$ cat config.mk
export PLATFORM = ihp-sg13g2
export DESIGN_NAME = ft600_bus_sched
export DESIGN_NICKNAME = d
export VERILOG_FILES = /design/src/rtl/ft600_bus_sched.sv
export SDC_FILE = /design/constraint.sdc
export NUM_CORES = 1
export LEC_CHECK = 0
export ABC_CLOCK_PERIOD_IN_PS = 3000
export BUFFER_PORTS_ARGS = -buffer_cell sg13g2_buf_2
export CAP_MARGIN = 20
export CORE_MARGIN = 24
export CORE_UTILIZATION = 40
export DETAILED_ROUTE_END_ITERATION = 8
export SYNTH_ARGS = -nofsm -noshare
export SYNTH_HDL_FRONTEND = slang
export SYNTH_SLANG_ARGS = --single-unit
$ cat constraint.sdc
create_clock -name CLK -period 3 [get_ports CLK]
set_input_delay 0.3 -clock CLK [delete_from_list [all_inputs] [get_ports CLK]]
set_output_delay 0.3 -clock CLK [all_outputs]
set_load 0.02 [all_outputs]
$ cat src/rtl/ft600_bus_sched.sv
// ft600_bus_sched: FT600 245-mode bus scheduler arbitrating read/write bursts on a shared AD bus
module ft600_bus_sched #(
  parameter int BURST_MAX = 64
) (
  input  logic        CLK,
  input  logic        nRST,
  input  logic        usb_rxf,
  input  logic        usb_txe,
  output logic        usb_rd_n,
  output logic        usb_wr_n,
  output logic        usb_oe_n,
  input  logic [15:0] usb_ad_i,
  output logic [15:0] usb_ad_o,
  output logic        usb_ad_t,
  input  logic        txenq__ENA,
  input  logic [15:0] txenq_v,
  output logic        txenq__RDY,
  output logic        rxenq__ENA,
  output logic [15:0] rxenq_v,
  input  logic        rxenq__RDY,
  output logic [31:0] rdWords,
  output logic [31:0] wrWords,
  output logic        busy
);
  typedef enum logic [2:0] {IDLE, RD_OE, RD_BURST, WR_BURST, TURN} state_t;
  state_t state, nxt;
  logic last_wr;
  logic [10:0] cnt;
  logic cnt_ok, rd_req, wr_req, tx_take;
  assign cnt_ok = cnt < 11'(BURST_MAX);
  assign rd_req = !usb_rxf && rxenq__RDY;
  assign wr_req = !usb_txe && txenq__ENA;
  assign tx_take = txenq__ENA && txenq__RDY;
  assign rxenq_v = usb_ad_i;
  assign busy = state != IDLE;
  always_comb begin
    nxt = state;
    usb_rd_n = 1'b1;
    usb_wr_n = 1'b1;
    usb_oe_n = 1'b1;
    usb_ad_t = 1'b1;
    usb_ad_o = '0;
    txenq__RDY = 1'b0;
    rxenq__ENA = 1'b0;
    case (state)
      IDLE: nxt = (rd_req && (!wr_req || last_wr)) ? RD_OE : wr_req ? WR_BURST : IDLE;
      RD_OE: begin
        usb_oe_n = 1'b0;
        nxt = RD_BURST;
      end
      RD_BURST: begin
        usb_oe_n = 1'b0;
        usb_rd_n = !(rxenq__RDY && !usb_rxf && cnt_ok);
        rxenq__ENA = !usb_rd_n && !usb_rxf;
        nxt = usb_rd_n ? TURN : RD_BURST;
      end
      WR_BURST: begin
        usb_ad_t = 1'b0;
        txenq__RDY = !usb_txe && cnt_ok;
        usb_wr_n = !(txenq__ENA && txenq__RDY);
        usb_ad_o = txenq_v;
        nxt = usb_wr_n ? TURN : WR_BURST;
      end
      default: nxt = IDLE;
    endcase
  end
  always_ff @(posedge CLK) begin
    if (!nRST) begin
      state <= IDLE;
      last_wr <= 1'b1;
      cnt <= '0;
      rdWords <= '0;
      wrWords <= '0;
    end else begin
      state <= nxt;
      if (state == IDLE && nxt != IDLE) last_wr <= nxt == WR_BURST;
      cnt <= state == IDLE ? '0 : cnt + 11'(rxenq__ENA || tx_take);
      rdWords <= rdWords + 32'(rxenq__ENA);
      wrWords <= wrWords + 32'(tx_take);
    end
  end
endmodule

==> results of run 1 <==
[sequential cells by signal, indices dropped and copies added, names as in the netlist]
signal   count
cnt          7
rdWords     32
state        3
wrWords     32
last_wr      1
[cell type report]
type                    instances  share of cell area
flip-flops and latches         75              0.3964
multi-input cells             328              0.3648
clock buffers                  17             0.04228
clock inverters                 5            0.002936
repair buffers                135              0.1268
tie cells                      75             0.05872
inverters                      11            0.008025
[power by group through the flow]
| stage | combinational [uW] | clock (uW) | sequential (uW) |
|---|---|---|---|
| after floorplan | 58.7 | 0 | 1370 |
| after global placement | 71.8 | 0 | 1380 |
| final | 73.3 | 678 | 1360 |
| after CTS | 72.9 | 698 | 1360 |
| after detailed placement | 72.6 | 0 | 1380 |
| after global routing | 82.5 | 737 | 1360 |
[worst max path at each step]
stage / from / to / slack (ns) / depth (start not counted)
3_5_place_dp: usb_rxf / rdWords[31] / 1.20 / 7
6_report: rdWords[10] / rdWords[31] / 1.22 / 6
3_3_place_gp: usb_rxf / rdWords[31] / 1.24 / 7
4_1_cts: state[0] / usb_wr_n / 1.19 / 4
5_1_grt: rdWords[12] / rdWords[31] / 1.04 / 6
2_1_floorplan: usb_rxf / rdWords[16] / 1.65 / 7
[cells by family after synthesis]
kind of cell	share of synthesized area
buffers and inverters	0.06080
muxes	0.01689
other	0.0009650
DFF	0.4885
and+or+nand+nor	0.2902
AOI/OAI and AO/OA	0.06731
xor gates and xnor gates	0.07527
[stage by stage]
step           power [uW]  instance area [um2]  cells  hold WS [ns]
4_1_cts              2131                 9270    646        0.2358
6_report             2113                 9270    646        0.2371
3_5_place_dp         1448                 8851    624        0.3068
2_1_floorplan        1433                 8058    533        0.2854
3_3_place_gp         1447                 8851    624        0.3044
5_1_grt              2180                 9270    646        0.2303
[critical path, cell delays in order, from the launching register on]
cell and delay [ns]:
dfrbpq_1 0.24, nand4_1 0.19, nor3_1 0.22, nand4_1 0.40, buf_1 0.21, nor4_1 0.21
mux2_1 0.20
[cell usage in the layout, fill, tap and decap left out, drive strengths merged]
master    n
inv      16
nor4      9
and4      7
a21o      2
and2     32
nand3    28
nor2b     2
and3      2
dfrbpq   75
nor2     52
nand4    25
xnor2    17
nand2b    6
or3      22
xor2     22
nand2    26
or4       1
o21ai    26
buf     152
a21oi    27
tiehi    75
or2       3
mux2      7
nor3      8
nand3b    4
[per-layer routing]
| metal | up-vias | routed length [um] | GRT usage |
|---|---|---|---|
| Metal5 | - | 0 | 0 |
| Metal4 | 0 | 253 | 0.002509 |
| Metal3 | 61 | 6617 | 0.09501 |
| Metal2 | 1593 | 8793 | 0.1609 |
| Metal1 | 1913 | - | - |
==> impl_metrics.json, run 1 <==
{
  "drt_drc_violations_left": 0,
  "switching_share": 0.1528,
  "drt-initial-drc-count": 179,
  "grt_pass1_vias": 3722,
  "synth_ff_type": "dfrbpq_1",
  "final.fill_count": 1050,
  "synth_largest_type_area_fraction": 0.4885,
  "path_clk_slew_ns": 0.03,
  "core_area_um2": 18100,
  "root_cell_of_the_clock_tree": "buf_4",
  "total_switching_power_uw": 322.9,
  "synthTopCellsByCount": "75 x dfrbpq_1, 52 x nor2_1, 33 x buf_1",
  "multiInputGateArea_um2": 3382,
  "internal_power_uw": 1789,
  "period_share": 0.5925,
  "largest_net_degree_at_the_start_of_global_routing": 17,
  "core.rowCount": 35,
  "failed_checks": "fanout limit",
  "floorplan.die_area_um2": 34270,
  "netlist.top_cell.by_area": "dfrbpq_1",
  "post_drt_via_cell_ratio": 5.522,
  "power-per-cell-area_nw_per_um2": 227.9,
  "clock_skews_ns": 0.002526,
  "postSynthRegisterBits": 75,
  "worst_skew_pair.late_latency_ns": 0.33,
  "layout.area.seq_um2": 3674,
  "drv_fanout": 1,
  "max_cap_violations": 0,
  "finalNetCount": 681,
  "hp-start": "nRST",
  "htreeDepth": 4,
  "avgSynthCellArea_um2": 16.38,
  "first_pass_grt_wire_length_um": 24440,
  "slew_violations": 0,
  "run_status": "finished, violations left",
  "antennaDiodeCount": 0,
  "critical_path.endpoint_type": "flip-flop",
  "finalSetupTns_ns": 0,
  "port_buffers": 108,
  "synth_top_cells_by_area": "dfrbpq_1 49%, nor2_1 5.0%, xor2_1 4.2%",
  "vdd_drop_max_v": 0.001862,
  "yosysSeqAreaShare": 0.4885,
  "rrSetupSlack_ns": 1.22,
  "antenna_found_initial": 0,
  "layout-area-overhead-vs-synth_pct": 23.26,
  "share_seq_of_total_power": 0.644,
  "first_pass_iters": 4,
  "final_hold_viol_count": 0,
  "place_worst_setup_slack_ns": 1.197,
  "regToRegStartpoint": "rdWords[10]",
  "combPwrFrac": 0.035,
  "critical_path.startpoint_type": "flip-flop",
  "tritoncts.num_buffers": 17,
  "yosys.cell_types.count": 32,
  "numClockSinks": 75,
  "chipWidth_um": 185.1,
  "clock_power_share": 0.321,
  "grt-ovfl-total": 0,
  "maxSlewHeadroom": 0.8463,
  "chipHeight_um": 185.1,
  "well_tap_count": 0,
  "path_class": "reg -> reg",
  "min_delay_worst_endpoint": "rdWords[25]",
  "timing.critical_path.required_ns": 3.21,
  "cp_max_fo": 7,
  "reg2reg_depth": 6,
  "cts.repair_timing.setup_buffer_count": 0,
  "mappedNetlistArea_um2": 7521,
  "wl_cell_um": 24.25,
  "cts-root-to-sink-buffers": 2,
  "drive_above_1_share": 0.2090,
  "pin_count": 141,
  "worst_hold_path.num_cells": 3,
  "final_antenna_net_count": 0,
  "tightest_slew_ns": 0.3854,
  "layout.core_utilization": 0.5122,
  "tritoncts": "built",
  "syn_inst": 459,
  "yosysWarningCount": 1,
  "vias": 3567,
  "critPathArrivalTime_ns": 1.99,
  "ctsHoldBuffers": 0,
  "post-synth-top-count-cell": "dfrbpq_1",
  "finalWorstPathRequiredPeriod_ns": 1.778,
  "gpl.final_weighted_congestion": 0.5308,
  "setup_slack_ns": 1.222,
  "reg2reg_to": "rdWords[31]",
  "final-setup-viol-count": 0,
  "initial_utilization": 0.4155,
  "max_freq_ghz": 0.5626,
  "worstHoldPathType": "in -> reg",
  "grt_util_all_layers": 0.06271,
  "cts-resized-gates": 0,
  "grt_setup_unrepaired": "false",
  "finalWirelength_um": 15660,
  "dpl.hpwl_um": 12490,
  "leakage_uw": 0.5916
}
No activity file was read; power rests on OpenSTA's default activity.
==> inputs of run 2 (changes only) <==
- ABC_CLOCK_PERIOD_IN_PS: 3000 -> 1500
- PLACE_DENSITY: default -> 0.67
- clock period: 3 -> 1.5 ns (I/O delays scaled with it)
==> run 2 against run 1 <==
First-iteration DRC count is 34% lower. Critical path type unchanged. Sequential cell count is the same. Largest power group unchanged. The run still ends with fanout limit unresolved. Register-to-register slack got worse by 1.1 ns.
==> impl_metrics.json, run 2 (same netlist as run 1, synthesis figures left out) <==
{
  "run_status": "finished, violations left",
  "failed_checks": "fanout limit",
  "finalNetCount": 705,
  "initial_utilization": 0.4155,
  "grt-ovfl-total": 0,
  "combPwrFrac": 0.035,
  "root_cell_of_the_clock_tree": "buf_4",
  "path_class": "reg -> reg",
  "final_antenna_net_count": 0,
  "finalSetupTns_ns": 0,
  "pin_count": 141,
  "drt_drc_violations_left": 0,
  "wl_cell_um": 23.10,
  "tightest_slew_ns": 0.3359,
  "internal_power_uw": 3581,
  "switching_share": 0.1542,
  "route.metal4.wl_um": 110,
  "finalWorstPathRequiredPeriod_ns": 1.370,
  "power-per-cell-area_nw_per_um2": 447.0,
  "final_hold_viol_count": 0,
  "worst_skew_pair.late_latency_ns": 0.33,
  "grt_pass1_vias": 3615,
  "cp_max_fo": 6,
  "grt_util_all_layers": 0.06150,
  "top_regs": "rdWords (32), wrWords (32), cnt (7)",
  "finalWirelength_um": 15480,
  "post_drt_via_cell_ratio": 5.285,
  "ctsHoldBuffers": 0,
  "port_buffers": 108,
  "gpl.final_weighted_congestion": 0.5510,
  "drive_above_1_share": 0.2119,
  "layout-area-overhead-vs-synth_pct": 25.96,
  "tritoncts": "built",
  "critical_path.startpoint_type": "flip-flop",
  "timing.critical_path.required_ns": 1.71,
  "tritoncts.num_buffers": 17,
  "floorplan.die_area_um2": 34270,
  "globalRoutemetal3Util": 0.09328,
  "htreeDepth": 4,
  "leakage_uw": 0.5793,
  "chipHeight_um": 185.1,
  "layout.area.seq_um2": 3674,
  "dpl.hpwl_um": 12570,
  "period_share": 0.9135,
  "core_area_um2": 18100,
  "clock_skews_ns": 0.004425,
  "max_freq_ghz": 0.7298,
  "total_switching_power_uw": 652.9,
  "metal2_length_um": 8854,
  "metal3RoutedLength_um": 6513,
  "first_pass_grt_wire_length_um": 24010,
  "first_pass_iters": 4,
  "antennaDiodeCount": 0,
  "grt_peak_use_layer": "Metal2",
  "numClockSinks": 75,
  "final.fill_count": 1063,
  "gr-usage-metal2": 0.1594,
  "cts-root-to-sink-buffers": 2,
  "clock_power_share": 0.322,
  "grt_setup_unrepaired": "false",
  "core.rowCount": 35,
  "well_tap_count": 0,
  "multiInputGateArea_um2": 3389,
  "drt-initial-drc-count": 118,
  "max_cap_violations": 0,
  "path_clk_slew_ns": 0.04,
  "final-setup-viol-count": 0,
  "layout.cells.most_common": "buf_2",
  "slew_violations": 0,
  "vias": 3541,
  "largest_net_degree_at_the_start_of_global_routing": 17,
  "antenna_found_initial": 0,
  "maxSlewHeadroom": 0.8660,
  "critPathArrivalTime_ns": 1.58,
  "commonest_cells_after_routing_fill_and_taps_aside": "112 x buf_2, 75 x dfrbpq_1, 75 x tiehi, 52 x nor2_1, 45 x buf_1",
  "drv_fanout": 1,
  "share_seq_of_total_power": 0.643,
  "timing.hold.ws_ns": 0.04230,
  "critical_path.endpoint_type": "flip-flop",
  "worstHoldPathType": "in -> reg",
  "chipWidth_um": 185.1,
  "vdd_drop_max_v": 0.005664,
  "groute.layer.metal4.usage": 0.0006603
}
[run 2: changes by cell type in the layout (fill, tap and decap cells not counted)]
cell    before  now
buf_4        1    3
buf_1       27   45
nor3_2       0    1
buf_2      108  112
nor3_1       8    7
[run 2: cell type report]
| cell class | instances | share of cell area |
|---|---|---|
| Clock inverter | 5 | 0.002873 |
| Inverter | 11 | 0.007853 |
| Clock buffer | 17 | 0.04137 |
| Sequential cell | 75 | 0.3879 |
| Multi-Input combinational cell | 328 | 0.3578 |
| Timing Repair Buffer | 159 | 0.1448 |
| Tie cell | 75 | 0.05746 |
[run 2: worst max-delay path: stages (launching register included)]
cell	delay, ns
dfrbpq_1	0.22
nand3_1	0.19
nor4_2	0.20
buf_1	0.16
buf_1	0.15
nand4_1	0.15
xor2_1	0.13
nor2_1	0.05
[run 2: routing by layer]
layer,share of wire,vias up
Metal5,0,-
Metal4,0.0071,0
Metal3,0.42,37
Metal2,0.57,1540
Metal1,-,1964
[run 2: timing repair]
action / 4_1_cts / 5_1_grt
setup buffers: 0 / 1
endpoints found under the setup margin: 0 / 16
gates resized for setup: 0 / 3
[run 2: per-stage QoR]
stage          std cells  area [um2]  total power [uW]  utilization  setup slack (ns)
2_1_floorplan        533        8058              2865            -            0.2077
3_3_place_gp         647        9028              2896       0.4988           0.06435
3_5_place_dp         647        9028              2898       0.4988           0.04554
4_1_cts              669        9448              4266       0.5220           0.05892
5_1_grt              670        9473              4365       0.5234          0.006745
6_report             670        9473              4234       0.5234            0.1298
[run 2: power by group through the flow]
stage               clock network [uW]  logic, uW  registers (uW)
global placement                     0        147            2750
finish                            1360        149            2720
detailed placement                   0        149            2750
floorplan                            0        117            2750
global route                      1480        169            2720
CTS                               1400        149            2720
[run 2: worst paths after layout]
check	endpoint	slack, ns	depth (start not counted)	startpoint
worst max-delay path	wrWords[19]	0.13	7	wrWords[4]
worst min-delay path	state[2]	0.04	3	nRST
worst max register to register	wrWords[19]	0.13	7	wrWords[4]
worst min register to register	wrWords[31]	0.32	2	wrWords[31]
